Note: the PDK is modified. The flow below ran on ASAP7 with modified .lib files, in which the cells' delays, pin capacitances and power were randomly rescaled. The results are therefore not those of the original ASAP7. The other PDK files (.lef, .gds, wire RC) are unchanged.

<file path="src/rtl/sprite_plot_scheduler.sv">
// sprite_plot_scheduler
// Owns the single VGA write port for one frame at a time: on an accepted
// frame tick it erases both 4x4 sprites at their last drawn positions and
// then draws them at the freshly latched positions, one pixel per clock.
// At the end of each frame it publishes a collision flag for the game FSM.

module sprite_plot_scheduler #(
    parameter logic [2:0] BG_COLOUR  = 3'd0,
    parameter logic [2:0] OBS_COLOUR = 3'd2,
    parameter logic [2:0] PLY_COLOUR = 3'd4
) (
    input  logic       clock,
    input  logic       resetn,
    input  logic       frame_tick,
    input  logic [7:0] obs_x,
    input  logic [6:0] obs_y,
    input  logic [7:0] ply_x,
    input  logic [6:0] ply_y,
    output logic [7:0] x,
    output logic [6:0] y,
    output logic [2:0] colour,
    output logic       writeEn,
    output logic       busy,
    output logic       done,
    output logic       collision,
    output logic       overrun
);

    typedef enum logic [2:0] {
        ST_IDLE      = 3'd0,
        ST_ERASE_OBS = 3'd1,
        ST_ERASE_PLY = 3'd2,
        ST_DRAW_OBS  = 3'd3,
        ST_DRAW_PLY  = 3'd4,
        ST_DONE      = 3'd5
    } state_t;

    state_t     state_r;
    state_t     state_next_s;
    logic [3:0] cnt_r;

    logic [7:0] new_ox_r;
    logic [6:0] new_oy_r;
    logic [7:0] new_px_r;
    logic [6:0] new_py_r;
    logic [7:0] old_ox_r;
    logic [6:0] old_oy_r;
    logic [7:0] old_px_r;
    logic [6:0] old_py_r;
    logic       have_old_r;
    logic       collision_r;
    logic       overrun_r;

    logic       accept_s;
    logic       pixel_state_s;
    logic       last_pixel_s;
    logic [7:0] base_x_s;
    logic [6:0] base_y_s;
    logic [2:0] colour_s;

    // True when two x coordinates are closer than one sprite width (no wrap).
    function automatic logic near_x(input logic [7:0] a, input logic [7:0] b);
        logic signed [8:0] d;
        d = $signed({1'b0, a}) - $signed({1'b0, b});
        return (d > -9'sd4) && (d < 9'sd4);
    endfunction

    // True when two y coordinates are closer than one sprite height (no wrap).
    function automatic logic near_y(input logic [6:0] a, input logic [6:0] b);
        logic signed [7:0] d;
        d = $signed({1'b0, a}) - $signed({1'b0, b});
        return (d > -8'sd4) && (d < 8'sd4);
    endfunction

    // Decode handshake conditions shared by the FSM and the datapath.
    always_comb begin
        accept_s      = (state_r == ST_IDLE) && frame_tick;
        last_pixel_s  = (cnt_r == 4'd15);
        pixel_state_s = (state_r == ST_ERASE_OBS) || (state_r == ST_ERASE_PLY) ||
                        (state_r == ST_DRAW_OBS)  || (state_r == ST_DRAW_PLY);
    end

    // FSM state register.
    always_ff @(posedge clock) begin
        if (!resetn) begin
            state_r <= ST_IDLE;
        end else begin
            state_r <= state_next_s;
        end
    end

    // FSM next-state: each pixel pass runs 16 cycles, DONE runs one.
    always_comb begin
        state_next_s = state_r;
        case (state_r)
            ST_IDLE: begin
                if (frame_tick) begin
                    state_next_s = have_old_r ? ST_ERASE_OBS : ST_DRAW_OBS;
                end else begin
                    state_next_s = ST_IDLE;
                end
            end
            ST_ERASE_OBS: state_next_s = last_pixel_s ? ST_ERASE_PLY : ST_ERASE_OBS;
            ST_ERASE_PLY: state_next_s = last_pixel_s ? ST_DRAW_OBS  : ST_ERASE_PLY;
            ST_DRAW_OBS:  state_next_s = last_pixel_s ? ST_DRAW_PLY  : ST_DRAW_OBS;
            ST_DRAW_PLY:  state_next_s = last_pixel_s ? ST_DONE      : ST_DRAW_PLY;
            ST_DONE:      state_next_s = ST_IDLE;
            default:      state_next_s = ST_IDLE;
        endcase
    end

    // Pixel counter: restarts on acceptance, wraps 15->0 between passes.
    always_ff @(posedge clock) begin
        if (!resetn) begin
            cnt_r <= 4'd0;
        end else if (accept_s) begin
            cnt_r <= 4'd0;
        end else if (pixel_state_s) begin
            cnt_r <= last_pixel_s ? 4'd0 : (cnt_r + 4'd1);
        end else begin
            cnt_r <= 4'd0;
        end
    end

    // Latch the new sprite positions on the accepting tick only.
    always_ff @(posedge clock) begin
        if (!resetn) begin
            new_ox_r <= 8'd0;
            new_oy_r <= 7'd0;
            new_px_r <= 8'd0;
            new_py_r <= 7'd0;
        end else if (accept_s) begin
            new_ox_r <= obs_x;
            new_oy_r <= obs_y;
            new_px_r <= ply_x;
            new_py_r <= ply_y;
        end else begin
            new_ox_r <= new_ox_r;
            new_oy_r <= new_oy_r;
            new_px_r <= new_px_r;
            new_py_r <= new_py_r;
        end
    end

    // On frame completion remember what was drawn and evaluate overlap.
    always_ff @(posedge clock) begin
        if (!resetn) begin
            old_ox_r    <= 8'd0;
            old_oy_r    <= 7'd0;
            old_px_r    <= 8'd0;
            old_py_r    <= 7'd0;
            have_old_r  <= 1'b0;
            collision_r <= 1'b0;
        end else if (state_r == ST_DONE) begin
            old_ox_r    <= new_ox_r;
            old_oy_r    <= new_oy_r;
            old_px_r    <= new_px_r;
            old_py_r    <= new_py_r;
            have_old_r  <= 1'b1;
            collision_r <= near_x(new_ox_r, new_px_r) && near_y(new_oy_r, new_py_r);
        end else begin
            old_ox_r    <= old_ox_r;
            old_oy_r    <= old_oy_r;
            old_px_r    <= old_px_r;
            old_py_r    <= old_py_r;
            have_old_r  <= have_old_r;
            collision_r <= collision_r;
        end
    end

    // Sticky flag: a tick that could not be accepted because a frame was running.
    always_ff @(posedge clock) begin
        if (!resetn) begin
            overrun_r <= 1'b0;
        end else if (frame_tick && (state_r != ST_IDLE)) begin
            overrun_r <= 1'b1;
        end else begin
            overrun_r <= overrun_r;
        end
    end

    // Select the sprite base and colour for the current pass.
    always_comb begin
        base_x_s = 8'd0;
        base_y_s = 7'd0;
        colour_s = 3'd0;
        case (state_r)
            ST_ERASE_OBS: begin
                base_x_s = old_ox_r;
                base_y_s = old_oy_r;
                colour_s = BG_COLOUR;
            end
            ST_ERASE_PLY: begin
                base_x_s = old_px_r;
                base_y_s = old_py_r;
                colour_s = BG_COLOUR;
            end
            ST_DRAW_OBS: begin
                base_x_s = new_ox_r;
                base_y_s = new_oy_r;
                colour_s = OBS_COLOUR;
            end
            ST_DRAW_PLY: begin
                base_x_s = new_px_r;
                base_y_s = new_py_r;
                colour_s = PLY_COLOUR;
            end
            default: begin
                base_x_s = 8'd0;
                base_y_s = 7'd0;
                colour_s = 3'd0;
            end
        endcase
    end

    // Drive the VGA port; coordinates wrap naturally at the register widths.
    always_comb begin
        if (pixel_state_s) begin
            x       = base_x_s + {6'd0, cnt_r[1:0]};
            y       = base_y_s + {5'd0, cnt_r[3:2]};
            colour  = colour_s;
            writeEn = 1'b1;
        end else begin
            x       = 8'd0;
            y       = 7'd0;
            colour  = 3'd0;
            writeEn = 1'b0;
        end
        busy      = (state_r != ST_IDLE);
        done      = (state_r == ST_DONE);
        collision = collision_r;
        overrun   = overrun_r;
    end

endmodule

</file>
<file path="config.mk">
export PLATFORM = asap7
export DESIGN_NAME = sprite_plot_scheduler
export DESIGN_NICKNAME = d
export VERILOG_FILES = /design/src/rtl/sprite_plot_scheduler.sv
export SDC_FILE = /design/constraint.sdc
export NUM_CORES = 1
export LEC_CHECK = 0
export BC_NLDM_LIB_FILES = /design/modified/asap7sc7p5t_AO_RVT_FF_nldm_211120.lib /design/modified/asap7sc7p5t_INVBUF_RVT_FF_nldm_220122.lib /design/modified/asap7sc7p5t_OA_RVT_FF_nldm_211120.lib /design/modified/asap7sc7p5t_SIMPLE_RVT_FF_nldm_211120.lib /design/modified/asap7sc7p5t_SEQ_RVT_FF_nldm_220123.lib
export BUFFER_PORTS_ARGS = -buffer_cell BUFx2_ASAP7_75t_R
export CAP_MARGIN = 20
export CORE_MARGIN = 1
export CORE_UTILIZATION = 60
export CORNER = BC
export DETAILED_ROUTE_END_ITERATION = 7
export GPL_TIMING_DRIVEN = 0
export PLACE_DENSITY = 0.94
export SKIP_LAST_GASP = 1
export SYNTH_ARGS = -nofsm -noshare
export SYNTH_HDL_FRONTEND = slang
export SYNTH_SLANG_ARGS = --single-unit
</file>
<file path="constraint.sdc">
# times in ps, capacitances in fF
create_clock -name clock -period 490 [get_ports clock]
set_clock_uncertainty 10 [all_clocks]
set_input_delay 24.5 -clock clock [delete_from_list [all_inputs] [get_ports clock]]
set_output_delay 24.5 -clock clock [all_outputs]
set_load 1 [all_outputs]
</file>
<file path="asap7_excerpts/config.mk">
# From asap7/config.mk (excerpt)
# The design's config.mk overrides what is set with ?=.
export DONT_USE_CELLS          = *x1p*_ASAP7* *xp*_ASAP7*
export DONT_USE_CELLS          += SDF* ICG*
export IO_PLACER_H             ?= M4
export IO_PLACER_V             ?= M5
export PLACE_DENSITY ?= 0.60
export MIN_ROUTING_LAYER       ?= M2
export MIN_CLK_ROUTING_LAYER   ?= M4
export MAX_ROUTING_LAYER       ?= M7
</file>
<file path="asap7_excerpts/tech.lef">
# From asap7/lef/asap7_tech_1x_201209.lef (excerpt)
LAYER M2
  TYPE ROUTING ;
  DIRECTION HORIZONTAL ;
  WIDTH 0.018 ;
  PITCH 0.045 0.036 ;
END M2
LAYER M3
  TYPE ROUTING ;
  DIRECTION VERTICAL ;
  PITCH 0.036 ;
  WIDTH 0.018 ;
END M3
LAYER M4
  TYPE ROUTING ;
  DIRECTION HORIZONTAL ;
  PITCH 0.048 ;
  WIDTH 0.024 ;
END M4
LAYER M5
  TYPE ROUTING ;
  DIRECTION VERTICAL ;
  PITCH 0.048 ;
  WIDTH 0.024 ;
END M5
LAYER M6
  TYPE ROUTING ;
  DIRECTION HORIZONTAL ;
  PITCH 0.064 ;
  WIDTH 0.032 ;
END M6
LAYER M7
  TYPE ROUTING ;
  DIRECTION VERTICAL ;
  PITCH 0.064 ;
  WIDTH 0.032 ;
  TYPE ROUTING ;
  DIRECTION VERTICAL ;
END M7
# From asap7/lef/asap7sc7p5t_28_R_1x_220121a.lef (excerpt)
SITE asap7sc7p5t
  CLASS CORE ;
  SIZE 0.054 BY 0.270 ;
END asap7sc7p5t
</file>
<file path="asap7_excerpts/setRC.tcl">
# From asap7/setRC.tcl (excerpt)
# Resistance in kohm and capacitance in fF, per um of wire. Final timing uses extracted values instead.
set_layer_rc -layer M2 -resistance 4.62311E-02 -capacitance 1.84542E-01
set_layer_rc -layer M3 -resistance 3.63251E-02 -capacitance 1.53955E-01
set_layer_rc -layer M4 -resistance 2.03083E-02 -capacitance 1.89434E-01
set_layer_rc -layer M5 -resistance 1.93005E-02 -capacitance 1.71593E-01
set_layer_rc -layer M6 -resistance 1.18619E-02 -capacitance 1.76146E-01
set_layer_rc -layer M7 -resistance 1.25311E-02 -capacitance 1.47030E-01
set_wire_rc -signal -resistance 3.23151E-02 -capacitance 1.73323E-01
set_wire_rc -clock -resistance 5.13971E-02 -capacitance 1.44549E-01
</file>
<file path="asap7_excerpts/modified/cells.lib">
/* modified .lib: these are not the original PDK's values */
/* Excerpt of the modified library that the flow read. Cells: for some kinds of gate, the type with
   the most instances after synthesis of the first run. It also covers part of the worst setup path
   after synthesis of the first run. Delay tables are given for some arcs of that path, cut to the
   rows and columns near its slews and loads. Where several tables fit an arc's edges, the slowest
   sets its delay; tables that set no delay on this path are left out. Further tables are examples,
   with their first few index points only. All files have the units and conditions of the first.
   Everything else is left out. */
/* /design/modified/asap7sc7p5t_AO_RVT_FF_nldm_211120.lib (modified) */
library (asap7sc7p5t_AO_RVT_FF_nldm_211120) {
  delay_model : table_lookup;
  capacitive_load_unit (1,ff);
  leakage_power_unit : "1pW";
  time_unit : "1ps";
  voltage_unit : "1V";
  nom_voltage : 0.77;
  lu_table_template (delay_template_7x7_x1) {
    variable_1 : input_net_transition;
    variable_2 : total_output_net_capacitance;
  }
  cell (AO21x1_ASAP7_75t_R) {
    area : 0.08748;
    leakage_power () {
      value : 86.1159;
    }
    pin (Y) {
      direction : output;
      function : "(A1 * A2) + (B)";
    }
    pin (A1) {
      direction : input;
      capacitance : 0.558007;
      rise_capacitance : 0.558007;
      fall_capacitance : 0.550437;
    }
    pin (A2) {
      direction : input;
      capacitance : 0.570756;
      rise_capacitance : 0.570756;
      fall_capacitance : 0.570601;
    }
    pin (B) {
      direction : input;
      capacitance : 0.571017;
      rise_capacitance : 0.564136;
      fall_capacitance : 0.571017;
    }
  }
  cell (AO32x2_ASAP7_75t_R) {
    area : 0.13122;
    pin (Y) {
      direction : output;
      function : "(A1 * A2 * A3) + (B1 * B2)";
      timing () {
        related_pin : "A2";
        timing_sense : positive_unate;
        timing_type : combinational;
        when : "(A1 * A3 * !B1 * !B2)";
        cell_rise (delay_template_7x7_x1) {
          index_1 ("5, 10");
          index_2 ("1.44, 2.88, 5.76");
          values ( \
            "23.0466, 26.243, 31.5643", \
            "24.2253, 27.4229, 32.7306" \
          );
        }
      }
    }
    pin (A1) {
      direction : input;
      capacitance : 0.50573;
      rise_capacitance : 0.501583;
      fall_capacitance : 0.50573;
    }
    pin (A2) {
      direction : input;
      capacitance : 0.42259;
      rise_capacitance : 0.42259;
      fall_capacitance : 0.419869;
    }
    pin (A3) {
      direction : input;
      capacitance : 0.465494;
      rise_capacitance : 0.465494;
      fall_capacitance : 0.462236;
    }
    pin (B1) {
      direction : input;
      capacitance : 0.438623;
      rise_capacitance : 0.438623;
      fall_capacitance : 0.438481;
    }
    pin (B2) {
      direction : input;
      capacitance : 0.399268;
      rise_capacitance : 0.399268;
      fall_capacitance : 0.394972;
    }
  }
}
/* /design/modified/asap7sc7p5t_INVBUF_RVT_FF_nldm_220122.lib (modified) */
library (asap7sc7p5t_INVBUF_RVT_FF_nldm_211120) {
  lu_table_template (delay_template_7x7_x1) {
    variable_1 : input_net_transition;
    variable_2 : total_output_net_capacitance;
  }
  power_lut_template (power_template_7x7_x1) {
    variable_1 : input_transition_time;
    variable_2 : total_output_net_capacitance;
  }
  cell (BUFx2_ASAP7_75t_R) {
    area : 0.0729;
    leakage_power () {
      value : 80.8901;
    }
    pin (Y) {
      direction : output;
      function : "A";
      timing () {
        related_pin : "A";
        timing_sense : positive_unate;
        timing_type : combinational;
        cell_rise (delay_template_7x7_x1) {
          index_1 ("5, 10");
          index_2 ("1.44, 2.88, 5.76");
          values ( \
            "16.6829, 19.6895, 25.021", \
            "18.6875, 21.6865, 27.0211" \
          );
        }
      }
      internal_power () {
        related_pin : "A";
        rise_power (power_template_7x7_x1) {
          index_1 ("5, 10, 20");
          index_2 ("1.44, 2.88");
          values ( \
            "0.166727, 0.174336", \
            "0.161737, 0.168362", \
            "0.157499, 0.162128" \
          );
        }
      }
    }
    pin (A) {
      direction : input;
      capacitance : 0.398159;
      rise_capacitance : 0.398159;
      fall_capacitance : 0.397927;
    }
  }
  cell (INVx1_ASAP7_75t_R) {
    area : 0.04374;
    leakage_power () {
      value : 39.1394;
    }
    pin (Y) {
      direction : output;
      function : "!A";
      timing () {
        related_pin : "A";
        timing_sense : negative_unate;
        timing_type : combinational;
        cell_rise (delay_template_7x7_x1) {
          index_1 ("20, 40, 80");
          index_2 ("2.88, 5.76");
          values ( \
            "16.5565, 24.3882", \
            "22.0839, 31.5269", \
            "29.7268, 42.4394" \
          );
        }
      }
    }
    pin (A) {
      direction : input;
      capacitance : 0.64953;
      rise_capacitance : 0.649494;
      fall_capacitance : 0.64953;
    }
  }
}
/* /design/modified/asap7sc7p5t_OA_RVT_FF_nldm_211120.lib (modified) */
library (asap7sc7p5t_OA_RVT_FF_nldm_211120) {
  lu_table_template (delay_template_7x7_x1) {
    variable_1 : input_net_transition;
    variable_2 : total_output_net_capacitance;
  }
  power_lut_template (power_template_7x7_x1) {
    variable_1 : input_transition_time;
    variable_2 : total_output_net_capacitance;
  }
  cell (OA211x2_ASAP7_75t_R) {
    area : 0.11664;
    leakage_power () {
      value : 75.8103;
    }
    pin (Y) {
      direction : output;
      function : "(A1 * B * C) + (A2 * B * C)";
      internal_power () {
        related_pin : "C";
        when : "(!A1 * A2 * B)";
        rise_power (power_template_7x7_x1) {
          index_1 ("5, 10");
          index_2 ("1.44, 2.88, 5.76");
          values ( \
            "0.222521, 0.228338, 0.237292", \
            "0.220458, 0.226078, 0.235109" \
          );
        }
      }
    }
    pin (A1) {
      direction : input;
      capacitance : 0.38964;
      rise_capacitance : 0.38638;
      fall_capacitance : 0.38964;
    }
    pin (A2) {
      direction : input;
      capacitance : 0.410702;
      rise_capacitance : 0.410448;
      fall_capacitance : 0.410702;
    }
    pin (B) {
      direction : input;
      capacitance : 0.314652;
      rise_capacitance : 0.314652;
      fall_capacitance : 0.30981;
    }
    pin (C) {
      direction : input;
      capacitance : 0.322028;
      rise_capacitance : 0.322028;
      fall_capacitance : 0.316182;
    }
  }
  cell (OAI21x1_ASAP7_75t_R) {
    area : 0.11664;
    pin (Y) {
      direction : output;
      function : "(!A1 * !A2) + (!B)";
      timing () {
        related_pin : "B";
        timing_sense : negative_unate;
        timing_type : combinational;
        when : "(!A1 * A2)";
        cell_rise (delay_template_7x7_x1) {
          index_1 ("5, 10, 20");
          index_2 ("0.72, 1.44, 2.88");
          values ( \
            "3.92831, 4.82341, 6.58854", \
            "5.02021, 6.15742, 8.04051", \
            "6.53301, 8.07981, 10.5401" \
          );
        }
      }
    }
    pin (A1) {
      direction : input;
      capacitance : 0.892231;
      rise_capacitance : 0.892231;
      fall_capacitance : 0.881942;
    }
    pin (A2) {
      direction : input;
      capacitance : 0.776822;
      rise_capacitance : 0.775879;
      fall_capacitance : 0.776822;
    }
    pin (B) {
      direction : input;
      capacitance : 0.992801;
      rise_capacitance : 0.992354;
      fall_capacitance : 0.992801;
    }
  }
}
/* /design/modified/asap7sc7p5t_SIMPLE_RVT_FF_nldm_211120.lib (modified) */
library (asap7sc7p5t_SIMPLE_RVT_FF_nldm_250407) {
  lu_table_template (delay_template_7x7) {
    variable_1 : input_net_transition;
    variable_2 : total_output_net_capacitance;
  }
  cell (AND2x2_ASAP7_75t_R) {
    area : 0.08748;
    cell_leakage_power : 52.092;
    leakage_power () {
      value : 52.092;
    }
    pin (Y) {
      direction : output;
      function : "(A * B)";
      timing () {
        related_pin : "A";
        timing_sense : positive_unate;
        timing_type : combinational;
        cell_rise (delay_template_7x7) {
          index_1 ("5, 10");
          index_2 ("1.44, 2.88");
          values ( \
            "12.6074, 14.7662", \
            "13.4489, 15.6056" \
          );
        }
      }
    }
    pin (A) {
      direction : input;
      capacitance : 0.446766;
      rise_capacitance : 0.446766;
      fall_capacitance : 0.437846;
    }
    pin (B) {
      direction : input;
      capacitance : 0.455839;
      rise_capacitance : 0.45515;
      fall_capacitance : 0.455839;
    }
  }
  cell (FAx1_ASAP7_75t_R) {
    area : 0.20412;
    pin (CON) {
      direction : output;
      function : "(!A * !B) + (!A * !CI) + (!B * !CI)";
      timing () {
        related_pin : "CI";
        timing_sense : negative_unate;
        timing_type : combinational;
        when : "(!A * B)";
        cell_rise (delay_template_7x7) {
          index_1 ("10, 20");
          index_2 ("0.72, 1.44, 2.88, 5.76");
          values ( \
            "23.9893, 30.2801, 42.5573, 66.6796", \
            "28.9509, 35.2134, 47.5034, 71.7137" \
          );
        }
      }
    }
    pin (SN) {
      direction : output;
      function : "(A * B * !CI) + (A * !B * CI) + (!A * B * CI) + (!A * !B * !CI)";
    }
    pin (A) {
      direction : input;
      capacitance : 1.87982;
      rise_capacitance : 1.87982;
      fall_capacitance : 1.87809;
    }
    pin (B) {
      direction : input;
      capacitance : 2.06262;
      rise_capacitance : 2.05961;
      fall_capacitance : 2.06262;
    }
    pin (CI) {
      direction : input;
      capacitance : 1.51919;
      rise_capacitance : 1.51712;
      fall_capacitance : 1.51919;
    }
  }
  cell (MAJx2_ASAP7_75t_R) {
    area : 0.13122;
    cell_leakage_power : 96.6396;
    leakage_power () {
      value : 96.6396;
    }
    pin (Y) {
      direction : output;
      function : "(A * B) + (A * C) + (B * C)";
    }
    pin (A) {
      direction : input;
      capacitance : 0.607282;
      rise_capacitance : 0.607282;
      fall_capacitance : 0.607;
    }
    pin (B) {
      direction : input;
      capacitance : 1.15064;
      rise_capacitance : 1.14048;
      fall_capacitance : 1.15064;
    }
    pin (C) {
      direction : input;
      capacitance : 0.990895;
      rise_capacitance : 0.988549;
      fall_capacitance : 0.990895;
    }
  }
  cell (NAND2x1_ASAP7_75t_R) {
    area : 0.08748;
    cell_leakage_power : 56.9578;
    leakage_power () {
      value : 56.9578;
    }
    pin (Y) {
      direction : output;
      function : "(!A) + (!B)";
    }
    pin (A) {
      direction : input;
      capacitance : 1.10056;
      rise_capacitance : 1.10056;
      fall_capacitance : 1.06622;
    }
    pin (B) {
      direction : input;
      capacitance : 1.10216;
      rise_capacitance : 1.10052;
      fall_capacitance : 1.10216;
    }
  }
  cell (NAND2x2_ASAP7_75t_R) {
    area : 0.1458;
    pin (Y) {
      direction : output;
      function : "(!A) + (!B)";
      timing () {
        related_pin : "A";
        timing_sense : negative_unate;
        timing_type : combinational;
        cell_fall (delay_template_7x7) {
          index_1 ("20, 40");
          index_2 ("1.44, 2.88, 5.76");
          values ( \
            "8.23497, 10.3558, 14.0833", \
            "9.64074, 12.3439, 16.8224" \
          );
        }
      }
    }
    pin (A) {
      direction : input;
      capacitance : 2.14107;
      rise_capacitance : 2.14107;
      fall_capacitance : 2.07691;
    }
    pin (B) {
      direction : input;
      capacitance : 2.2662;
      rise_capacitance : 2.26231;
      fall_capacitance : 2.2662;
    }
  }
  cell (NOR2x1_ASAP7_75t_R) {
    area : 0.08748;
    cell_leakage_power : 37.157;
    leakage_power () {
      value : 37.157;
    }
    pin (Y) {
      direction : output;
      function : "(!A * !B)";
      timing () {
        related_pin : "A";
        timing_sense : negative_unate;
        timing_type : combinational;
        cell_rise (delay_template_7x7) {
          index_1 ("5, 10, 20");
          index_2 ("0.72, 1.44, 2.88");
          values ( \
            "6.38392, 8.16131, 11.6376", \
            "7.53061, 9.36473, 12.8585", \
            "9.00791, 11.1947, 15.0768" \
          );
        }
      }
    }
    pin (A) {
      direction : input;
      capacitance : 1.12212;
      rise_capacitance : 1.08433;
      fall_capacitance : 1.12212;
    }
    pin (B) {
      direction : input;
      capacitance : 1.13732;
      rise_capacitance : 1.13732;
      fall_capacitance : 1.1353;
    }
  }
  cell (OR2x2_ASAP7_75t_R) {
    area : 0.08748;
    cell_leakage_power : 72.6233;
    leakage_power () {
      value : 72.6233;
    }
    pin (Y) {
      direction : output;
      function : "(A) + (B)";
    }
    pin (A) {
      direction : input;
      capacitance : 0.516707;
      rise_capacitance : 0.50536;
      fall_capacitance : 0.516707;
    }
    pin (B) {
      direction : input;
      capacitance : 0.514838;
      rise_capacitance : 0.514838;
      fall_capacitance : 0.514324;
    }
  }
  cell (OR4x1_ASAP7_75t_R) {
    area : 0.10206;
    pin (Y) {
      direction : output;
      function : "(A) + (B) + (C) + (D)";
      timing () {
        related_pin : "D";
        timing_sense : positive_unate;
        timing_type : combinational;
        cell_fall (delay_template_7x7) {
          index_1 ("10, 20, 40");
          index_2 ("0.72, 1.44");
          values ( \
            "37.0441, 41.0987", \
            "39.1678, 43.2336", \
            "42.5188, 46.6709" \
          );
        }
      }
    }
    pin (A) {
      direction : input;
      capacitance : 0.591237;
      rise_capacitance : 0.591237;
      fall_capacitance : 0.589842;
    }
    pin (B) {
      direction : input;
      capacitance : 0.552281;
      rise_capacitance : 0.54193;
      fall_capacitance : 0.552281;
    }
    pin (C) {
      direction : input;
      capacitance : 0.551101;
      rise_capacitance : 0.539699;
      fall_capacitance : 0.551101;
    }
    pin (D) {
      direction : input;
      capacitance : 0.567399;
      rise_capacitance : 0.555003;
      fall_capacitance : 0.567399;
    }
  }
  cell (TIELOx1_ASAP7_75t_R) {
    area : 0.04374;
    cell_leakage_power : 1.26447;
    leakage_power () {
      value : 1.26447;
    }
    pin (L) {
      direction : output;
      function : "0";
    }
  }
  cell (XNOR2x2_ASAP7_75t_R) {
    area : 0.16038;
    cell_leakage_power : 117.317;
    leakage_power () {
      value : 117.317;
    }
    pin (Y) {
      direction : output;
      function : "(A * B) + (!A * !B)";
      timing () {
        related_pin : "B";
        timing_sense : negative_unate;
        timing_type : combinational;
        when : "!A";
        cell_fall (delay_template_7x7) {
          index_1 ("5, 10, 20, 40");
          index_2 ("1.44, 2.88, 5.76");
          values ( \
            "34.6296, 38.2881, 44.282", \
            "36.3217, 39.9731, 45.9661", \
            "39.0153, 42.6684, 48.675", \
            "42.7418, 46.3614, 52.3164" \
          );
        }
      }
    }
    pin (A) {
      direction : input;
      capacitance : 0.995661;
      rise_capacitance : 0.989764;
      fall_capacitance : 0.995661;
    }
    pin (B) {
      direction : input;
      capacitance : 0.933193;
      rise_capacitance : 0.933193;
      fall_capacitance : 0.84476;
    }
  }
}
/* /design/modified/asap7sc7p5t_SEQ_RVT_FF_nldm_220123.lib (modified) */
library (asap7sc7p5t_SEQ_RVT_FF_nldm_220123) {
  lu_table_template (delay_template_7x7) {
    variable_1 : input_net_transition;
    variable_2 : total_output_net_capacitance;
  }
  power_lut_template (passive_power_template_7x1) {
    variable_1 : input_transition_time;
  }
  cell (DFFHQNx1_ASAP7_75t_R) {
    area : 0.2916;
    leakage_power () {
      value : 153.712;
    }
    pin (QN) {
      direction : output;
      function : "IQN";
      timing () {
        related_pin : "CLK";
        timing_sense : non_unate;
        timing_type : rising_edge;
        cell_fall (delay_template_7x7) {
          index_1 ("5, 10");
          index_2 ("1.44, 2.88");
          values ( \
            "34.7153, 40.3185", \
            "36.1976, 41.8021" \
          );
        }
      }
    }
    pin (CLK) {
      direction : input;
      capacitance : 0.464589;
      rise_capacitance : 0.46053;
      fall_capacitance : 0.464589;
      internal_power () {
        when : "(!D * !QN)";
        fall_power (passive_power_template_7x1) {
          index_1 ("5, 10");
          values ( \
            "0.773734, 0.767489" \
          );
        }
      }
    }
    pin (D) {
      direction : input;
      capacitance : 0.553001;
      rise_capacitance : 0.553001;
      fall_capacitance : 0.551138;
    }
    ff (IQN,IQNN) {
      clocked_on : "CLK";
      next_state : "!D";
    }
  }
}
</file>
# results with the modified .lib
[After elaboration in Yosys (flattened, before gate mapping)]
Index checks and enable logic that the tools add are counted.
Cells by class
  add/sub/neg operators: 5
  order comparisons: 4
  equality and inequality tests: 6
  muxes and demuxes: 14
  bitwise logic cells: 2
  reductions and logical operators: 11
Operators by type and width (count)
  $pmux 8 s4: 1
  $pmux 7 s4: 1
  $pmux 3 s5: 1
  $gt 9x3->1 const B: 1
  $lt 9x4->1 const B: 1
  $sub 8x8->9: 1
  $add 8x2->8: 1
  $gt 8x3->1 const B: 1
  $lt 8x4->1 const B: 1
  $mux 8: 1
  $sub 7x7->8: 1
  $add 7x2->7: 1
  $mux 7: 1
  $eq 3x2->1 const B: 2
  $eq 3x3->1 const B: 2
  $mux 2: 3
  $mux 3: 2
  $pmux 3 s2: 1
  $logic_and 1x1->1: 5
  $add 4x1->4 const B: 1
  $eq 4x4->1 const B: 1
  $reduce_or 4->1: 1
  $eq 3x1->1 const B: 1
  $logic_not 3->1: 1
  4 further kinds: 9
Word-level totals
  register bits after elaboration: 70
  bits of input ports: 33
  logic and storage cells: 55

[Logic depth before layout (Yosys ltp)]
Gate-level depths: netlist of the first run.
  depth in word-level cells: 6
  depth in mapped cells: 14
  depth with buffers taken out: 12

[Worst setup path after synthesis of the first run]
OpenSTA, ideal clock, no wires.
  kind: register to register
  from: register new_py_r[0]
  to: register collision_r, in the netlist collision
  library setup time: 14.9 ps
  arrival: 377.6 ps
  path slack: 87.5 ps
  stages on the path, launching flop included: 13
  path buffers: 0
  period minus slack after synthesis: 402.5 ps
  cell sequence: DFFHQNx1 -> INVx1 -> NAND2x2 -> MAJx2 -> MAJx2 -> FAx1 -> MAJx2 -> MAJx2 -> XNOR2x2 -> OR4x1 -> OR4x1 -> OAI21x1 -> AO32x2
Between the ends
  longest elaborated chain between the ends: 4
  elaborated cells between the ends (all ways): 5
Ends and longest elaborated chain
  start, declared: line 45  | logic [6:0] new_py_r;
  start signal, assigned: line 136  | new_py_r <= ply_y;
  start signal, assigned: line 141  | new_py_r <= new_py_r;
  $sub 7x7->8 *: line 71  | d = $signed({1'b0, a}) - $signed({1'b0, b});
  $gt 8x3->1 / $lt 8x4->1 (equally long branches): line 72  | return (d > -8'sd4) && (d < 8'sd4);
  $logic_and 1x1->1 *: line 72
  $logic_and 1x1->1 *: line 160  | collision_r <= near_x(new_ox_r, new_px_r) && near_y(new_oy_r, new_py_r);
  end signal, assigned: line 160
  end signal, assigned: line 167  | collision_r <= collision_r;
  end, declared: line 51  | logic collision_r;
Every way passes the cells marked *; elsewhere a longest branch is shown, timed or not.
A chain may end at the register's enable or synchronous reset.

[Final worst setup path of the first run]
  from: register state_r[2]
  to: output port y[6]
Between the ends
  longest elaborated chain between the ends: 5
  elaborated cells between the ends (all ways): 10
Ends and longest elaborated chain
  start, declared: line 38  | state_t state_r;
  start signal, assigned: line 88  | state_r <= state_next_s;
  parallel branches: the longest is 4 deep, another holds $add 7x2->7
  $mux 7 *: line 218  | if (pixel_state_s) begin
  end, declared: line 20  | output logic [6:0] y,
Every way passes the cells marked *.

[Use of the excerpt's cells after synthesis of the first run]
Instances and area
  BUFx2: count 92, area of all instances 6.707 µm²
  OA211x2: count 71, area of all instances 8.281 µm²
  DFFHQNx1: count 70, area of all instances 20.412 µm²
  NAND2x1: count 55, area of all instances 4.811 µm²
  INVx1: count 45, area of all instances 1.968 µm²
  AO21x1: count 37, area of all instances 3.237 µm²
  AND2x2: count 21, area of all instances 1.837 µm²
  XNOR2x2: count 20, area of all instances 3.208 µm²
  OR2x2: count 14, area of all instances 1.225 µm²
  MAJx2: count 8, area of all instances 1.050 µm²
  NOR2x1: count 6, area of all instances 0.525 µm²
  OAI21x1: count 5, area of all instances 0.583 µm²
  FAx1: count 3, area of all instances 0.612 µm²
  NAND2x2: count 2, area of all instances 0.292 µm²
  OR4x1: count 2, area of all instances 0.204 µm²
  AO32x2: count 1, area of all instances 0.131 µm²
  TIELOx1: count 1, area of all instances 0.044 µm²
  other types (24): count 90, area of all instances 12.043 µm²
  total: count 543, area of all instances 67.170 µm²

[Cell delays on the worst setup path before layout of the first run]
OpenSTA, ideal clock, no wires.
Launch
  kind: register to register
  launch clock arrival: 0.0 ps
Arcs
  DFFHQNx1: pins CLK->QN, transitions rise->fall, slew at the input 0.0 ps, fanout 3, output load 2.16 fF, arc delay 36.0 ps
  INVx1: pins A->Y, transitions fall->rise, slew at the input 20.4 ps, fanout 3, output load 3.09 fF, arc delay 17.3 ps
  NAND2x2: pins A->Y, transitions rise->fall, slew at the input 23.2 ps, fanout 1, output load 0.99 fF, arc delay 7.8 ps
  MAJx2: pins C->Y, transitions fall->fall, slew at the input 8.1 ps, fanout 2, output load 1.99 fF, arc delay 34.3 ps
  MAJx2: pins C->Y, transitions fall->fall, slew at the input 16.7 ps, fanout 2, output load 2.07 fF, arc delay 38.0 ps
  FAx1: pins CI->CON, transitions fall->rise, slew at the input 16.8 ps, fanout 2, output load 1.83 fF, arc delay 37.0 ps
  MAJx2: pins C->Y, transitions rise->rise, slew at the input 60.3 ps, fanout 1, output load 0.99 fF, arc delay 39.2 ps
  MAJx2: pins C->Y, transitions rise->rise, slew at the input 13.6 ps, fanout 1, output load 0.93 fF, arc delay 29.0 ps
  XNOR2x2: pins B->Y, transitions rise->fall, slew at the input 12.8 ps, fanout 2, output load 1.06 fF, arc delay 36.1 ps
  OR4x1: pins D->Y, transitions fall->fall, slew at the input 10.8 ps, fanout 1, output load 0.57 fF, arc delay 36.3 ps
  OR4x1: pins D->Y, transitions fall->fall, slew at the input 13.8 ps, fanout 1, output load 0.99 fF, arc delay 39.4 ps
  OAI21x1: pins B->Y, transitions fall->rise, slew at the input 16.0 ps, fanout 1, output load 0.42 fF, arc delay 5.4 ps
  AO32x2: pins A2->Y, transitions rise->rise, slew at the input 8.3 ps, fanout 1, output load 0.55 fF, arc delay 21.9 ps
End of the path
  arrival: 377.6 ps
  data required time: 465.1 ps
  path slack: 87.5 ps

# results with the modified .lib
==> results of run 1 <==
[per-stage QoR]
step	cells	hold WS [ps]	area (um2)	TNS, ps	setup slack, ps
floorplan	543	31.33	67.17	0	87.51
global placement	673	33.62	73.32	0	47.92
detailed placement	673	33.51	73.32	0	43.69
CTS	724	5.184	77.67	0	0.8115
global route	748	1.715	79.97	-2.167	-1.977
finish	748	6.394	79.97	0	14.64
[cell type report]
class / count / area share, %
inverters: 48 / 2.935
multi-input cells: 328 / 46.36
well taps: 76 / 2.771
clock buffers: 14 / 1.732
clock inverters: 1 / 0.07293
plain buffers: 96 / 9.444
tie cells: 1 / 0.05469
repair buffers: 114 / 11.10
flip-flops and latches: 70 / 25.52
[synth_stat cells, drive strengths merged]
master	number
AOI21	2
AO22	4
AO32	1
OA21	12
AO21	38
XNOR2	20
AOI22	2
TIELO	1
OR4	2
AND4	3
NOR2	6
OAI21	5
FA	3
AO221	2
AO31	1
XOR2	18
OR2	14
DFFHQN	70
OAI22	9
INV	48
AND3	7
NAND2	57
AOI221	3
OA211	71
OA222	1
OR3	7
AND2	21
MAJ	8
AND5	1
NOR3	2
OA22	8
BUF	96
[worst reg2reg max path, stage delays in order, from the launching register on]
cell and delay [ps]:
DFFHQNx1 45, INVx1 20, NAND2x2 10, MAJx2 35, MAJx2 40, FAx1 41, MAJx2 41, MAJx2 30
XNOR2x2 37, OR4x1 39, OR4x1 41, OAI21x1 6, AO32x2 22
[repair_timing]
action / CTS / global route
setup buffers: 5 / 24
setup endpoints to repair: 3 / 3
hold endpoints to repair: 31 / 0
hold buffers: 31 / 0
pin swaps: 4 / 8
resized for setup: 7 / 7
[cell families (layout without fill, tap and decap cells)]
group | after synthesis | after routing
other cells | 1 | 1
simple gates | 120 | 120
fa+ha+maj | 11 | 11
xor+xnor | 38 | 38
compound gates | 159 | 159
flops | 70 | 70
buf+inv | 144 | 273
[worst paths after layout]
check / start / endpoint / slack, ps / depth (start not counted)
max: state_r[2]$_SDFF_PN0_ / y[6] / 15 / 15
min: obs_x[3] / new_ox_r[3]$_SDFFE_PN0P_ / 6 / 4
max reg2reg: new_py_r[0]$_SDFFE_PN0P_ / collision$_SDFFE_PN0P_ / 66 / 12
min reg2reg: have_old_r$_SDFFE_PN0P_ / have_old_r$_SDFFE_PN0P_ / 35 / 2
[placed cells by master, fill, tap and decap left out, types with 9 or more instances in the layout]
cell | netlist | layout
AND2x2 | 21 | 21
AO21x1 | 37 | 36
BUFx2 | 92 | 182
BUFx3 | 1 | 32
DFFHQNx1 | 70 | 70
INVx1 | 45 | 43
NAND2x1 | 55 | 55
OA211x2 | 71 | 71
OA21x2 | 12 | 12
OAI22x1 | 9 | 9
OR2x2 | 14 | 14
XNOR2x2 | 20 | 20
XOR2x2 | 17 | 17
[registers in the layout, summed over array words and instances, names as in the netlist, 4 cells and up]
name	count
old_px_r	8
new_ox_r	8
new_py_r	7
cnt_r	4
old_py_r	7
new_oy_r	7
old_ox_r	8
new_px_r	8
old_oy_r	7
[layer usage]
layer	track usage, %	wire (um)
M6	0	0
M2	25.72	527
M4	2.687	182
M5	3.384	36
M3	23.57	756
M7	0	0
[report_power, final]
part	switching, uW	internal (uW)	total (uW)
Combinational	84.4	85.5	170
Clock	67.8	47.5	115
Sequential	11.0	243	254
==> impl_metrics.py, run 1 <==
metrics = {
    "pwr": {
        "p_per_area_mw_per_mm2": 6747,
        "leakagePower_uw": 0.04932,
        "ir_drop_mv": 2.194,
        "total_power_uw": 539.6,
    },
    "critical_path": {
        "cp_max_fo": 8,
        "worst-path-buf-inv": 5,
        "crit_required_ps": 456,
        "path_cells": "BUFx12f, INVx8, OR3x1, BUFx6f, BUFx6f, OA22x2, OA211x2, OR2x2, FAx1, NAND2x2, OR2x2, AO21x2, OR2x2, XOR2x1, BUFx3",
        "max_stage_delay_ps": 44,
        "endpoint_kind": "output pin",
        "worst_path_max_delay_cell": "DFFHQNx1",
        "path_class": "reg -> out",
        "critical_path_arrival_ps": 441,
        "critPathMostFrequentCell": "OR2x2",
        "worstSetupStartpointType": "register",
        "path_delay_family": "simple AND/OR/NAND/NOR gates",
    },
    "sta": {
        "slew_headroom_pct": 75.98,
        "clock.fmax_ghz": 2.104,
        "rsz0062_at_grt": "true",
        "final_hold_viol_count": 0,
        "worst_pin_slew_ps": 76.86,
        "fin_crit_ps": 475.4,
        "drv_slew": 0,
        "setup_violations": 0,
        "fin_crit_sh_pct": 97.01,
    },
    "layout": {
        "layout.nets": 704,
        "multi_input_comb_area_um2": 37.08,
        "diodes": 0,
        "fillers": 472,
        "seq_area_um2": 20.41,
        "drive_gt1_share_pct": 61.01,
        "syn_to_final_growth_pct": 19.06,
        "utilization_pct": 74.02,
    },
    "routing": {
        "wire_per_inst_um": 2.008,
        "viasPerCell": 7.071,
        "antenna_violating_nets_post_route": 0,
        "drt-initial-drc-count": 117,
        "vias": 5289,
        "firstDrtPassIters": 4,
        "drc_errors": 0,
        "finalWirelength_um": 1502,
    },
    "global_routing": {
        "grt_max_degree": 11,
        "grt_overflow": 0,
        "grt_pass1_vias": 4785,
        "grt_pass1_wl_um": 2339,
        "grt_usage_pct": 11.40,
    },
    "yosys": {
        "ys_types": 41,
        "synth-adder-area-share_pct": 2.474,
        "synth_top_area_share_pct": 30.39,
        "syn_nets": 579,
        "syn_inst": 543,
        "synth_xor_area_share_pct": 9.095,
        "yosys.area_share.simple_pct": 16.17,
        "synth_top_cell_by_area": "DFFHQNx1",
        "synth_comb_area_leader": "compound AO/OA/AOI/OAI gates",
        "synth.cell_area_um2": 67.17,
        "synth.avg_cell_area_um2": 0.1237,
        "synth.area.top_cells": "DFFHQNx1, OA211x2, BUFx2",
        "synth_compound_area_share_pct": 27.41,
        "ys_seq_area_share_pct": 30.39,
        "yosys_warnings": 1,
        "ys_ff_latch": 70,
    },
    "floorplanning": {
        "rows": 38,
        "start_util_pct": 62.17,
        "dieArea_um2": 158.3,
        "ios": 56,
        "coreArea_um2": 108.0,
        "die_y_um": 12.58,
        "die_w_um": 12.58,
    },
    "clock_tree": {
        "clk_latency_ps": 58,
        "cts_root_buf": "BUFx2",
        "cts_buffers": 9,
        "htreeDepth": 3,
        "clock-sinks": 70,
        "cts_tree": "built",
        "clk_pin_slew_worst_paths_ps": 31,
        "clockBufferDepth": 2,
    },
    "status": {
        "status": "finished, final reports clean",
    },
    "worst_hold_path": {
        "min_path_type": "in -> reg",
    },
    "job": {
        "cap_violations": 0,
    },
    "place": {
        "place.gp.congestion": 0.5877,
        "hpwl_um": 1097,
        "numPortBuffers": 54,
    },
}
Note: power is estimated with default switching activity, not from simulation.
==> inputs of run 2 (changes only) <==
- CELL_PAD_IN_SITES_DETAIL_PLACEMENT: unset -> 1
- CELL_PAD_IN_SITES_GLOBAL_PLACEMENT: unset -> 2
- CORE_UTILIZATION: 60 -> 35
- PLACE_DENSITY: 0.94 -> 0.89
- clock period: 490 -> 390 ps (I/O delays scaled with it)
# results with the modified .lib
==> run 2 against run 1 <==
Against the previous run: the run now ends with setup timing unresolved; wire length increased by 16%; power increased by 31%; worst hold slack got worse by 3.7 ps; setup slack got worse by 94 ps; first-iteration DRC count increased by 7.7%; cell area increased by 5.3%; register-to-register slack got worse by 81 ps; critical endpoint is now x[7]; largest power group unchanged.
==> impl_metrics.py, run 2 (synthesis results as in run 1) <==
metrics = {
    "status": {
        "status": "complete, but fails checks",
        "violations": "setup timing",
    },
    "sta": {
        "drv_slew": 0,
        "fin_crit_ps": 469.5,
        "finalSetupTns_ps": -585.7,
        "fin_crit_sh_pct": 120.4,
        "fin_ws_ps": -79.49,
        "clock.fmax_ghz": 2.130,
        "worst_pin_slew_ps": 78.97,
        "slew_headroom_pct": 75.32,
        "setup_violations": 12,
        "final_hold_viol_count": 0,
        "rsz0062_at_grt": "true",
    },
    "routing": {
        "viasPerCell": 6.615,
        "finalWirelength_um": 1744,
        "firstDrtPassIters": 3,
        "drc_errors": 0,
        "antenna_violating_nets_post_route": 0,
        "wire_per_inst_um": 2.137,
        "drt-initial-drc-count": 126,
        "vias": 5398,
    },
    "pwr": {
        "p_sw_uw": 223.2,
        "pwr-share-clk_pct": 22.3,
        "p_int_uw": 482.3,
        "ir_drop_mv": 1.947,
        "switching_share_pct": 31.63,
        "leakagePower_uw": 0.05204,
        "comb_power_share_pct": 32.5,
        "pwr-share-seq_pct": 45.2,
        "p_per_area_mw_per_mm2": 8381,
    },
    "place": {
        "numPortBuffers": 54,
        "dp_cells": 699,
        "place.gp.congestion": 0.5496,
        "hpwl_um": 1289,
    },
    "clock_tree": {
        "cts_buffers": 9,
        "clk_pin_slew_worst_paths_ps": 23,
        "cts_tree": "built",
        "clock-sinks": 70,
        "clockBufferDepth": 2,
        "cts_root_buf": "BUFx4",
        "htreeDepth": 3,
        "clk_latency_ps": 60,
    },
    "critical_path": {
        "timing.rr.end": "collision$_SDFFE_PN0P_",
        "path_cells": "BUFx12f, INVx8, OR3x1, BUFx6f, OAI22x1, AOI221x1, OR2x2, FAx1, INVx1, AO21x1, OR2x2, AO21x2, OR3x1, XOR2x2, BUFx3",
        "worstReg2RegStart": "new_py_r[0]$_SDFFE_PN0P_",
        "crit_required_ps": 361,
        "max_stage_delay_ps": 42,
        "cp-startpoint": "state_r[2]$_SDFF_PN0_",
        "critical_path_arrival_ps": 440,
        "crit_cells": 15,
        "cp_max_fo": 7,
        "worstSetupStartpointType": "register",
        "worst-path-buf-inv": 5,
        "worst_path_max_delay_cell": "DFFHQNx1",
        "path_class": "reg -> out",
        "endpoint_kind": "output pin",
        "path_delay_family": "simple AND/OR/NAND/NOR gates",
        "r2r_slack_ps": -16,
        "worstRegToRegCells": 12,
        "endpoint": "x[7]",
    },
    "floorplanning": {
        "ios": 56,
        "die_y_um": 15.85,
        "rows": 51,
        "start_util_pct": 35.29,
        "die_w_um": 15.85,
        "coreArea_um2": 190.4,
        "dieArea_um2": 251.3,
    },
    "global_routing": {
        "grt_pass1_vias": 5220,
        "grt_overflow": 0,
        "grt_pass1_wl_um": 2679,
        "grt_usage_pct": 8.604,
        "grt_max_degree": 13,
    },
    "layout": {
        "drive_gt1_share_pct": 63.45,
        "diodes": 0,
        "final_cells": 816,
        "syn_to_final_growth_pct": 25.33,
        "layout_commonest_cell": "BUFx2",
        "layout_common_cells": "BUFx2, OA211x2, DFFHQNx1",
        "layout.nets": 745,
    },
    "worst_hold_path": {
        "min_path_type": "in -> reg",
    },
    "job": {
        "cap_violations": 0,
    },
}
[run 2: cell count changes in the layout (fill, tap and decap cells not counted)]
cell	previous run	this run
BUFx3	32	47
BUFx2	182	195
BUFx4	0	9
INVx3	0	3
INVx2	4	6
BUFx12	2	1
BUFx4f	0	1
INVx1	43	42
INVx5	0	1
[run 2: area by class of cell]
class | instances | area [um2]
sequential | 70 | 20.41
clock buffer | 10 | 1.152
fill | 1275 | 106.2
multi-input combinational | 328 | 37.08
inverter | 48 | 2.362
timing repair buffer | 155 | 12.17
tie | 1 | 0.04374
clock inverter | 6 | 0.4374
tap | 102 | 2.974
buffer | 96 | 7.552
[run 2: power by group through the flow]
stage | sequential, uW | clock, uW | combinational (uW)
floorplan | 328 | 0 | 169
global placement | 331 | 0 | 197
detailed placement | 331 | 0 | 200
CTS | 319 | 158 | 224
global route | 320 | 166 | 239
finish | 319 | 157 | 229
[run 2: metal layers]
layer	GRT usage, %	up-vias	part of all wire [%]	wire, um
M2	20.60	3002	42	736
M6	0	0	0	0
M5	1.917	0	1.8	31
M3	17.48	248	49	850
M7	0	-	0	0
M4	1.670	32	7.2	126
M1	-	2116	-	-
[run 2: metrics by stage]
step | hold WS, ps | setup slack [ps] | power (uW) | cell area (um2) | utilization, %
2_1_floorplan | 26.33 | -11.66 | 496.3 | 67.23 | -
3_3_place_gp | 33.71 | -45.35 | 527.2 | 74.14 | 38.95
3_5_place_dp | 34.04 | -49.37 | 531.3 | 74.14 | 38.95
4_1_cts | 0.03776 | -85.72 | 702.0 | 83.02 | 43.61
5_1_grt | 0.09684 | -91.58 | 725.8 | 84.18 | 44.22
6_report | 2.679 | -79.49 | 705.5 | 84.18 | 44.22
[run 2: how the worst min path moves through the flow]
stage / start / to / depth (start not counted)
finish: ply_y[6] / new_py_r[6]$_SDFFE_PN0P_ / 4
global route: obs_x[7] / new_ox_r[7]$_SDFFE_PN0P_ / 4
CTS: obs_x[7] / new_ox_r[7]$_SDFFE_PN0P_ / 4
detailed placement: have_old_r$_SDFFE_PN0P_ / have_old_r$_SDFFE_PN0P_ / 2
global placement: have_old_r$_SDFFE_PN0P_ / have_old_r$_SDFFE_PN0P_ / 2
floorplan: resetn / collision$_SDFFE_PN0P_ / 2
[run 2: timing repair]
item                       4_1_cts  5_1_grt
hold endpoints to repair        37        3
hold buffers                    56        3
setup endpoints to repair       14       12
pin swaps                       21       13
resized for setup               15        4
setup buffers                   32       10
[run 2: worst reg2reg max path, stage delays in order (launching register included)]
cell	delay, ps
DFFHQNx1	42
INVx2	13
NAND2x2	8
MAJx2	34
MAJx2	42
FAx1	38
MAJx2	40
MAJx2	30
XNOR2x2	37
OR4x1	37
OR4x1	39
OAI21x1	6
AO32x2	22
==> inputs of run 3 (changes only) <==
- CORE_ASPECT_RATIO: unset -> 0.75
# results with the modified .lib
==> run 3 against run 2 <==
Against the previous run: the flow still finishes with violations (setup timing); die area up 0.23%; setup slack got worse by 1.9 ps; critical path depth fell by 2; sequential share of layout area rose by 0.16 points; count of clock-buffer cells in the layout grew 2; sequential power about the same; largest power group unchanged.
==> impl_metrics.py, run 3 (synthesis results as in run 1) <==
metrics = {
    "place": {
        "numPortBuffers": 54,
        "hpwl_um": 1339,
        "place.gp.congestion": 0.5841,
        "preCtsSetupSlack_ps": -45.61,
        "dp_cells": 685,
    },
    "pwr": {
        "p_per_area_mw_per_mm2": 8478,
        "ir_drop_mv": 2.285,
        "leakagePower_uw": 0.05195,
        "total_power_uw": 709.1,
    },
    "layout": {
        "layout.nets": 741,
        "drive_gt1_share_pct": 63.10,
        "layout_commonest_cell": "BUFx2",
        "diodes": 0,
        "layout_common_cells": "BUFx2, OA211x2, DFFHQNx1",
        "final_cells": 798,
        "syn_to_final_growth_pct": 24.53,
    },
    "clock_tree": {
        "clk_latency_ps": 60,
        "clock-sinks": 70,
        "cts_tree": "built",
        "htreeDepth": 3,
        "cts_buffers": 9,
        "clk_pin_slew_worst_paths_ps": 20,
        "clockBufferDepth": 2,
        "cts_root_buf": "BUFx4",
    },
    "global_routing": {
        "grt_max_degree": 12,
        "grt_usage_pct": 8.884,
        "grt_pass1_vias": 5281,
        "grt_pass1_wl_um": 2759,
        "grt_overflow": 0,
    },
    "sta": {
        "final_hold_viol_count": 0,
        "fin_crit_sh_pct": 120.9,
        "finalSetupTns_ps": -549.7,
        "fin_ws_ps": -81.34,
        "fin_crit_ps": 471.3,
        "drv_slew": 0,
        "setup_violations": 12,
        "clock.fmax_ghz": 2.122,
        "rsz0062_at_grt": "true",
        "worst_pin_slew_ps": 78.21,
        "slew_headroom_pct": 75.56,
        "hold-worst-slack_ps": 2.413,
    },
    "critical_path": {
        "crit_required_ps": 361,
        "critical_path_arrival_ps": 442,
        "timing.rr.end": "collision$_SDFFE_PN0P_",
        "cp-startpoint": "state_r[1]$_SDFF_PN0_",
        "r2r_slack_ps": -22,
        "cp_max_fo": 4,
        "endpoint_kind": "output pin",
        "worstRegToRegCells": 12,
        "worstSetupStartpointType": "register",
        "path_class": "reg -> out",
        "worstReg2RegStart": "new_oy_r[0]$_SDFFE_PN0P_",
    },
    "routing": {
        "finalWirelength_um": 1820,
        "firstDrtPassIters": 4,
        "drc_errors": 0,
        "wire_per_inst_um": 2.281,
        "antenna_violating_nets_post_route": 0,
        "vias": 5505,
        "viasPerCell": 6.898,
        "drt-initial-drc-count": 141,
    },
    "job": {
        "cap_violations": 0,
    },
    "floorplanning": {
        "die_w_um": 18.00,
        "die_y_um": 14.00,
        "ios": 56,
        "rows": 44,
        "coreArea_um2": 189.2,
        "dieArea_um2": 251.9,
        "start_util_pct": 35.49,
    },
    "status": {
        "violations": "setup timing",
        "status": "complete, but fails checks",
    },
    "worst_hold_path": {
        "min_path_type": "in -> reg",
        "min-delay-start": "ply_x[5]",
        "whs_endpoint": "new_px_r[5]$_SDFFE_PN0P_",
        "hold-path-cell-count": 4,
    },
}
-- run 3: stage by stage --
step	area, um2	util, %
finish	83.65	44.20
floorplan	67.23	-
detailed placement	73.73	38.96
global route	83.65	44.20
global placement	73.73	38.96
CTS	83.16	43.94
-- run 3: worst max-delay path by stage --
stage | cells past startpoint | slack, ps | to
finish | 13 | -81 | y[6]
CTS | 14 | -81 | x[7]
global route | 15 | -97 | x[7]
floorplan | 12 | -12 | collision$_SDFFE_PN0P_
detailed placement | 14 | -46 | x[7]
global placement | 13 | -41 | x[7]
-- run 3: final cells by class --
| type | count | area (um2) |
|---|---|---|
| Inverter | 48 | 2.362 |
| Sequential cell | 70 | 20.41 |
| Fill cell | 1282 | 105.6 |
| Buffer | 96 | 7.552 |
| Clock buffer | 12 | 1.473 |
| Multi-Input combinational cell | 328 | 37.06 |
| Tie cell | 1 | 0.04374 |
| Tap cell | 88 | 2.566 |
| Timing Repair Buffer | 151 | 11.93 |
| Clock inverter | 4 | 0.2479 |
-- run 3: metal layers --
layer	routed length, um	part of all wire, %	vias to the layer above	GRT usage (%)
M1	-	-	2109	-
M2	801	44	3064	22.25
M3	811	45	297	16.70
M4	180	9.9	35	2.777
M5	26	1.4	0	1.483
M6	0	0	0	0
M7	0	0	-	0
-- run 3: timing repair --
action | CTS | global route
hold buffers | 59 | 0
gates resized for setup | 21 | 4
endpoints found under the hold margin | 31 | 0
setup endpoints to repair | 14 | 12
setup buffers | 34 | 7
pin swaps | 22 | 11
-- run 3: where the power goes --
group | switching [uW] | internal, uW | total [uW]
Clock | 90.3 | 72.1 | 162
Combinational | 112 | 115 | 227
Sequential | 14.1 | 306 | 320
Total | 216 | 493 | 709
-- run 3: critical path, stage by stage, from the launching register on --
cell,delay [ps]
DFFHQNx1,46
BUFx6f,23
OR3x2,42
BUFx3,22
OA22x2,15
OA211x2,24
OR2x2,27
FAx1,46
NAND2x2,12
OR2x2,29
AO21x2,22
OR2x2,25
XOR2x1,25
BUFx3,21
